### config.mk
export PLATFORM = ihp-sg13g2
export DESIGN_NAME = btn_debounce_ctrl
export DESIGN_NICKNAME = d
export VERILOG_FILES = /design/src/rtl/btn_pkg.sv /design/src/rtl/db_channel.sv /design/src/rtl/btn_debounce_ctrl.sv
export SDC_FILE = /design/constraint.sdc
export NUM_CORES = 1
export LEC_CHECK = 0
export ABC_CLOCK_PERIOD_IN_PS = 1100
export CORE_ASPECT_RATIO = 0.6
export CORE_MARGIN = 17
export CORE_UTILIZATION = 45
export CTS_CLUSTER_SIZE = 8
export DETAILED_ROUTE_END_ITERATION = 16
export DONT_BUFFER_PORTS = 1
export SETUP_SLACK_MARGIN = 0.02
export SLEW_MARGIN = 30
export SYNTH_ARGS = -nofsm -noshare
export SYNTH_HDL_FRONTEND = slang
export SYNTH_HIERARCHICAL = 1
export SYNTH_SLANG_ARGS = --single-unit
### constraint.sdc
create_clock -name clk -period 1.1 [get_ports clk]
set_clock_uncertainty 0.15 [all_clocks]
set_input_delay 0.22 -clock clk [delete_from_list [all_inputs] [get_ports clk]]
set_output_delay 0.22 -clock clk [all_outputs]
set_load 0.005 [all_outputs]
### src/rtl/btn_pkg.sv
// Shared types and default parameters for the button debounce controller.
//   db_state_t  : per-channel debounce FSM state
//   *_DEF       : default parameter values used by db_channel and btn_debounce_ctrl
package btn_pkg;

    typedef enum logic [1:0] {
        ZERO  = 2'd0,
        WAIT1 = 2'd1,
        ONE   = 2'd2,
        WAIT0 = 2'd3
    } db_state_t;

    localparam int unsigned NBTN_DEF    = 4;
    localparam int unsigned N_DEF       = 2;
    localparam int unsigned CONFIRM_DEF = 3;
    localparam int unsigned CNT_W       = 4;

endpackage

### src/rtl/db_channel.sv
// One debounce channel: 2-flop synchronizer, debounce FSM and confirm counter.
//   clk    : system clock
//   reset  : asynchronous active-high reset
//   raw    : raw bouncing input (asynchronous)
//   strobe : shared sample strobe, FSM only moves in strobe cycles
//   out    : debounced level (1 in ONE/WAIT0)
//   tick   : one-clock pulse in the cycle after a confirmed 0->1 change
module db_channel
    import btn_pkg::*;
#(
    parameter int unsigned CONFIRM = CONFIRM_DEF
) (
    input  logic clk,
    input  logic reset,
    input  logic raw,
    input  logic strobe,
    output logic out,
    output logic tick
);

    localparam logic [CNT_W-1:0] CONF = CNT_W'(CONFIRM);

    logic             sync1_q, sync2_q;
    db_state_t        state_q, state_d;
    logic [CNT_W-1:0] cnt_q, cnt_d, cnt_inc;
    logic             tick_q, tick_d;

    always_ff @(posedge clk or posedge reset) begin
        if (reset) begin
            sync1_q <= 1'b0;
            sync2_q <= 1'b0;
            state_q <= ZERO;
            cnt_q   <= '0;
            tick_q  <= 1'b0;
        end else begin
            sync1_q <= raw;
            sync2_q <= sync1_q;
            state_q <= state_d;
            cnt_q   <= cnt_d;
            tick_q  <= tick_d;
        end
    end

    assign cnt_inc = cnt_q + CNT_W'(1);

    always_comb begin
        state_d = state_q;
        cnt_d   = cnt_q;
        tick_d  = 1'b0;
        if (strobe) begin
            unique case (state_q)
                ZERO: begin
                    if (sync2_q) begin
                        state_d = WAIT1;
                        cnt_d   = CNT_W'(1);
                    end
                end
                WAIT1: begin
                    if (!sync2_q) begin
                        state_d = ZERO;
                        cnt_d   = '0;
                    end else if (cnt_inc == CONF) begin
                        state_d = ONE;
                        cnt_d   = '0;
                        tick_d  = 1'b1;
                    end else begin
                        cnt_d = cnt_inc;
                    end
                end
                ONE: begin
                    if (!sync2_q) begin
                        state_d = WAIT0;
                        cnt_d   = CNT_W'(1);
                    end
                end
                WAIT0: begin
                    if (sync2_q) begin
                        state_d = ONE;
                        cnt_d   = '0;
                    end else if (cnt_inc == CONF) begin
                        // release: no tick
                        state_d = ZERO;
                        cnt_d   = '0;
                    end else begin
                        cnt_d = cnt_inc;
                    end
                end
                default: begin
                    state_d = ZERO;
                    cnt_d   = '0;
                end
            endcase
        end
    end

    assign out  = (state_q == ONE) || (state_q == WAIT0);
    assign tick = tick_q;

endmodule

### src/rtl/btn_debounce_ctrl.sv
// Multi-channel button debouncer with press-event round-robin arbiter.
//   clk       : system clock
//   reset     : asynchronous active-high reset
//   in        : raw button inputs
//   out       : debounced levels
//   tick      : one-clock pulse per confirmed press
//   evt_valid : a press event is presented
//   evt_id    : channel of the presented event (stable while not accepted)
//   evt_ready : consumer accepts the presented event
//   ovf       : sticky, a press was lost because its channel was still pending
module btn_debounce_ctrl
    import btn_pkg::*;
#(
    parameter int unsigned NBTN    = NBTN_DEF,
    parameter int unsigned N       = N_DEF,
    parameter int unsigned CONFIRM = CONFIRM_DEF
) (
    input  logic                    clk,
    input  logic                    reset,
    input  logic [NBTN-1:0]         in,
    output logic [NBTN-1:0]         out,
    output logic [NBTN-1:0]         tick,
    output logic                    evt_valid,
    output logic [$clog2(NBTN)-1:0] evt_id,
    input  logic                    evt_ready,
    output logic                    ovf
);

    localparam int unsigned IDW = $clog2(NBTN);

    logic [N-1:0]    presc_q;
    logic            strobe;
    logic [NBTN-1:0] pend_q, pend_d, clr;
    logic            lock_q, lock_d;
    logic [IDW-1:0]  grant_q, grant_d;
    logic [IDW-1:0]  rr_q, rr_d;
    logic            ovf_q, ovf_d;
    logic            accept;
    logic            found;
    logic [IDW-1:0]  pick;

    always_ff @(posedge clk or posedge reset) begin
        if (reset) begin
            presc_q <= '0;
        end else begin
            presc_q <= presc_q + N'(1);
        end
    end

    assign strobe = &presc_q;

    for (genvar g = 0; g < NBTN; g++) begin : g_chan
        db_channel #(
            .CONFIRM(CONFIRM)
        ) u_chan (
            .clk   (clk),
            .reset (reset),
            .raw   (in[g]),
            .strobe(strobe),
            .out   (out[g]),
            .tick  (tick[g])
        );
    end

    always_comb begin
        accept = lock_q & evt_ready;
        clr    = '0;
        if (accept) begin
            clr[grant_q] = 1'b1;
        end
        // a new tick wins over the clear of the same channel
        pend_d = (pend_q & ~clr) | tick;
        ovf_d  = ovf_q | (|(tick & pend_q & ~clr));

        // first pending index at or after rr_q, wrapping
        found = 1'b0;
        pick  = '0;
        for (int unsigned k = 0; k < NBTN; k++) begin
            int unsigned j;
            j = (32'(rr_q) + k) % NBTN;
            if (!found && pend_q[IDW'(j)]) begin
                found = 1'b1;
                pick  = IDW'(j);
            end
        end

        lock_d  = lock_q;
        grant_d = grant_q;
        rr_d    = rr_q;
        if (accept) begin
            lock_d = 1'b0;
            rr_d   = (grant_q == IDW'(NBTN - 1)) ? '0 : grant_q + IDW'(1);
        end else if (!lock_q && found) begin
            lock_d  = 1'b1;
            grant_d = pick;
        end
    end

    always_ff @(posedge clk or posedge reset) begin
        if (reset) begin
            pend_q  <= '0;
            lock_q  <= 1'b0;
            grant_q <= '0;
            rr_q    <= '0;
            ovf_q   <= 1'b0;
        end else begin
            pend_q  <= pend_d;
            lock_q  <= lock_d;
            grant_q <= grant_d;
            rr_q    <= rr_d;
            ovf_q   <= ovf_d;
        end
    end

    assign evt_valid = lock_q;
    assign evt_id    = grant_q;
    assign ovf       = ovf_q;

endmodule

==> impl_metrics.ini <==
[finish]
antenna_cells = 0
layout_commonest_cell = dfrbpq_1
fin_nets = 291
layout_common_cells = dfrbpq_1 (43), nand2_1 (34), o21ai_1 (29)
layout-drive-gt1-share = 0.117
syn2layout_area_growth_pct = 11.6
final_cell_count_no_fill = 282

[synth]
syn_area_um2 = 4130
syn_nets = 250
syn_area_per_cell_um2 = 17.0
ys_warn_count = 7
ys_types = 26
synth_top_area_frac = 0.569
synth_top_area_cell = dfrbpq_1
netlist_instances = 243
yosysSeqAreaShare = 0.569
synth_area_leaders = dfrbpq_1 (57%), o21ai_1 (6.4%), nand2_1 (6.0%)
ys_ff_latch = 48

[power]
power_density_nw_per_um2 = 1150
vdd_drop_max_v = 0.0116
power.leakage_nw = 286

[setup_path]
crit_path_end_kind = register
crit_buf_inv = 2
worstPathCellList = and2_2, buf_4, inv_1, nor3_1, a21oi_1, o21ai_1
crit_path_max_fanout = 8
cp-start-kind = register
path_delay_family = simple AND/OR/NAND/NOR gates
cpPeakStageDelay_ns = 0.19
cp_slowest_cell = dfrbpq_1
cp.required_ns = 1.05
setup.worst_path.start = presc_q[1]$_DFF_PP0_
r2r-start = presc_q[1]$_DFF_PP0_
path_class = reg -> reg
cp.arrival_ns = 1.01

[timing]
drv_fanout = 0
relSlewSlack = 0.910
worst_pin_slew_ns = 0.227
finalCriticalPeriod_ns = 1.07
finalCritPeriodShare = 0.970
fin_setup_tns_ns = 0
finalSetupViolations = 0
clock.fmax_mhz = 937
hold_violations = 0
worst_hold_slack_ns = 0.0412
grt_setup_unrepaired = yes
final_max_slew_viol_count = 0

[drt]
dr_wl_metal4_um = 83
drt-initial-drc-count = 50
vias = 1748
wl_metal2_um = 3160
antenna_left = 0
dr_wl_metal3_um = 3030
drc_errors = 0
drtPass1Iterations = 4
viasPerCell = 6.20
drt-total-wl_um = 6280
wl_per_cell_um = 22.3

[min_path]
hold_path_class = reg -> reg
min_from = g_chan[1].u_chan/sync1_q$_DFF_PP0_

[clocking]
clkLatencyLatePin_ns = 0.23
cts-root-buf = buf_4
numCtsBuffers = 9
clk_pin_slew_ns = 0.05
cts_tree = done
htreeDepth = 3
cts_max_path_buffers = 2
cts.sinks = 48

[die]
core.rowCount = 19
fp.dieArea_um2 = 17100
die_x_um = 158
coreArea_um2 = 8860
n_tap_cell = 0
ios = 19
initial_core_util = 0.467
die_h_um = 108

[placed_design]
dp.cells = 260
gp_congestion = 0.465
port_buffers = 0
dp_hpwl_um = 4600

[global_route]
use_metal3 = 0.0971
antenna_found_initial = 0
grt_max_degree = 9
track_usage = 0.0538
grt-ovfl-total = 0
grt_pass1_wl_um = 10800
top_usage_layer = Metal2
grt_pass1_vias = 1799
grt_use_metal4 = 0
grt_use_metal2 = 0.120

[run]
max_cap_violations = 0

[status]
status = finished, final reports clean
synthesized netlist by cell type:
cell,number
a21o_1,6
a21oi_1,13
a221oi_1,2
a22oi_1,8
and2_1,5
dfrbpq_1,48
inv_1,26
inv_4,1
mux2_1,4
nand2_1,34
nand2_2,3
nand2b_1,4
nand3_1,11
nand3b_1,1
nand4_1,1
nor2_1,16
nor2b_1,5
nor3_1,7
nor4_1,5
nor4_2,4
o21ai_1,29
or2_1,2
or3_1,1
or4_1,1
xnor2_1,1
xor2_1,5
flip-flops by register name, indices dropped and copies added, names as in the netlist:
signal	cells
evt_valid	1
g_chan.u_chan/tick	4
g_chan.u_chan/sync2_q	4
rr_q	2
evt_id	2
ovf	1
g_chan.u_chan/sync1_q	4
pend_q	4
g_chan.u_chan/cnt_q	16
presc_q	2
g_chan.u_chan/state_q	8
cell families (layout without fill, tap and decap cells):
kind of cell    Yosys count  count (layout)  share of synthesized area
buf+inv                  27              66                     0.0369
simple gates            100             100                      0.217
compound gates           58              58                      0.139
xor+xnor                  6               6                     0.0211
flops                    48              48                      0.569
mux                       4               4                     0.0176
timing repair:
item,in CTS,in global routing
endpoints found under the setup margin,0,17
gates resized for setup,0,10
endpoints found under the hold margin,10,0
hold buffers,6,0
setup buffers,0,7
layer usage:
| layer | share of wire | vias up |
|---|---|---|
| Metal1 | - | 952 |
| Metal2 | 0.50 | 778 |
| Metal3 | 0.48 | 18 |
| Metal4 | 0.013 | 0 |
| Metal5 | 0 | - |
stage by stage:
step	total power, mW	area, um2	worst slack, ns	util
floorplan	4.24	4140	0.0382	-
global placement	4.55	4290	0.0596	0.484
detailed placement	4.58	4290	0.0407	0.484
CTS	5.26	4520	0.0249	0.510
global route	5.62	4610	-0.0463	0.521
finish	5.28	4610	0.0325	0.521
final cells by class:
type / instances / area (um2)
Fill cell: 503 / 4250
Sequential cell: 48 / 2360
Multi-Input combinational cell: 168 / 1650
Timing Repair Buffer: 30 / 318
Inverter: 27 / 154
Clock buffer: 9 / 131
power breakdown:
| group | switching (mW) | internal [mW] |
|---|---|---|
| Clock | 0.358 | 0.301 |
| Sequential | 0.467 | 3.11 |
| Combinational | 0.556 | 0.488 |
path summary, 6_finish.rpt:
path	end	slack, ns	depth (start not counted)
min reg2reg	g_chan[1].u_chan/sync2_q$_DFF_PP0_	0.04	0
min in group asynchronous	g_chan[0].u_chan/state_q[1]$_DFFE_PP0P_	0.13	1
max	g_chan[2].u_chan/cnt_q[3]$_DFFE_PP0P_	0.03	6
max reg2reg	g_chan[2].u_chan/cnt_q[3]$_DFFE_PP0P_	0.03	6
min	g_chan[1].u_chan/sync2_q$_DFF_PP0_	0.04	0
max in group asynchronous	g_chan[3].u_chan/cnt_q[0]$_DFFE_PP0P_	0.17	3
(Power assumes the default switching activity.)
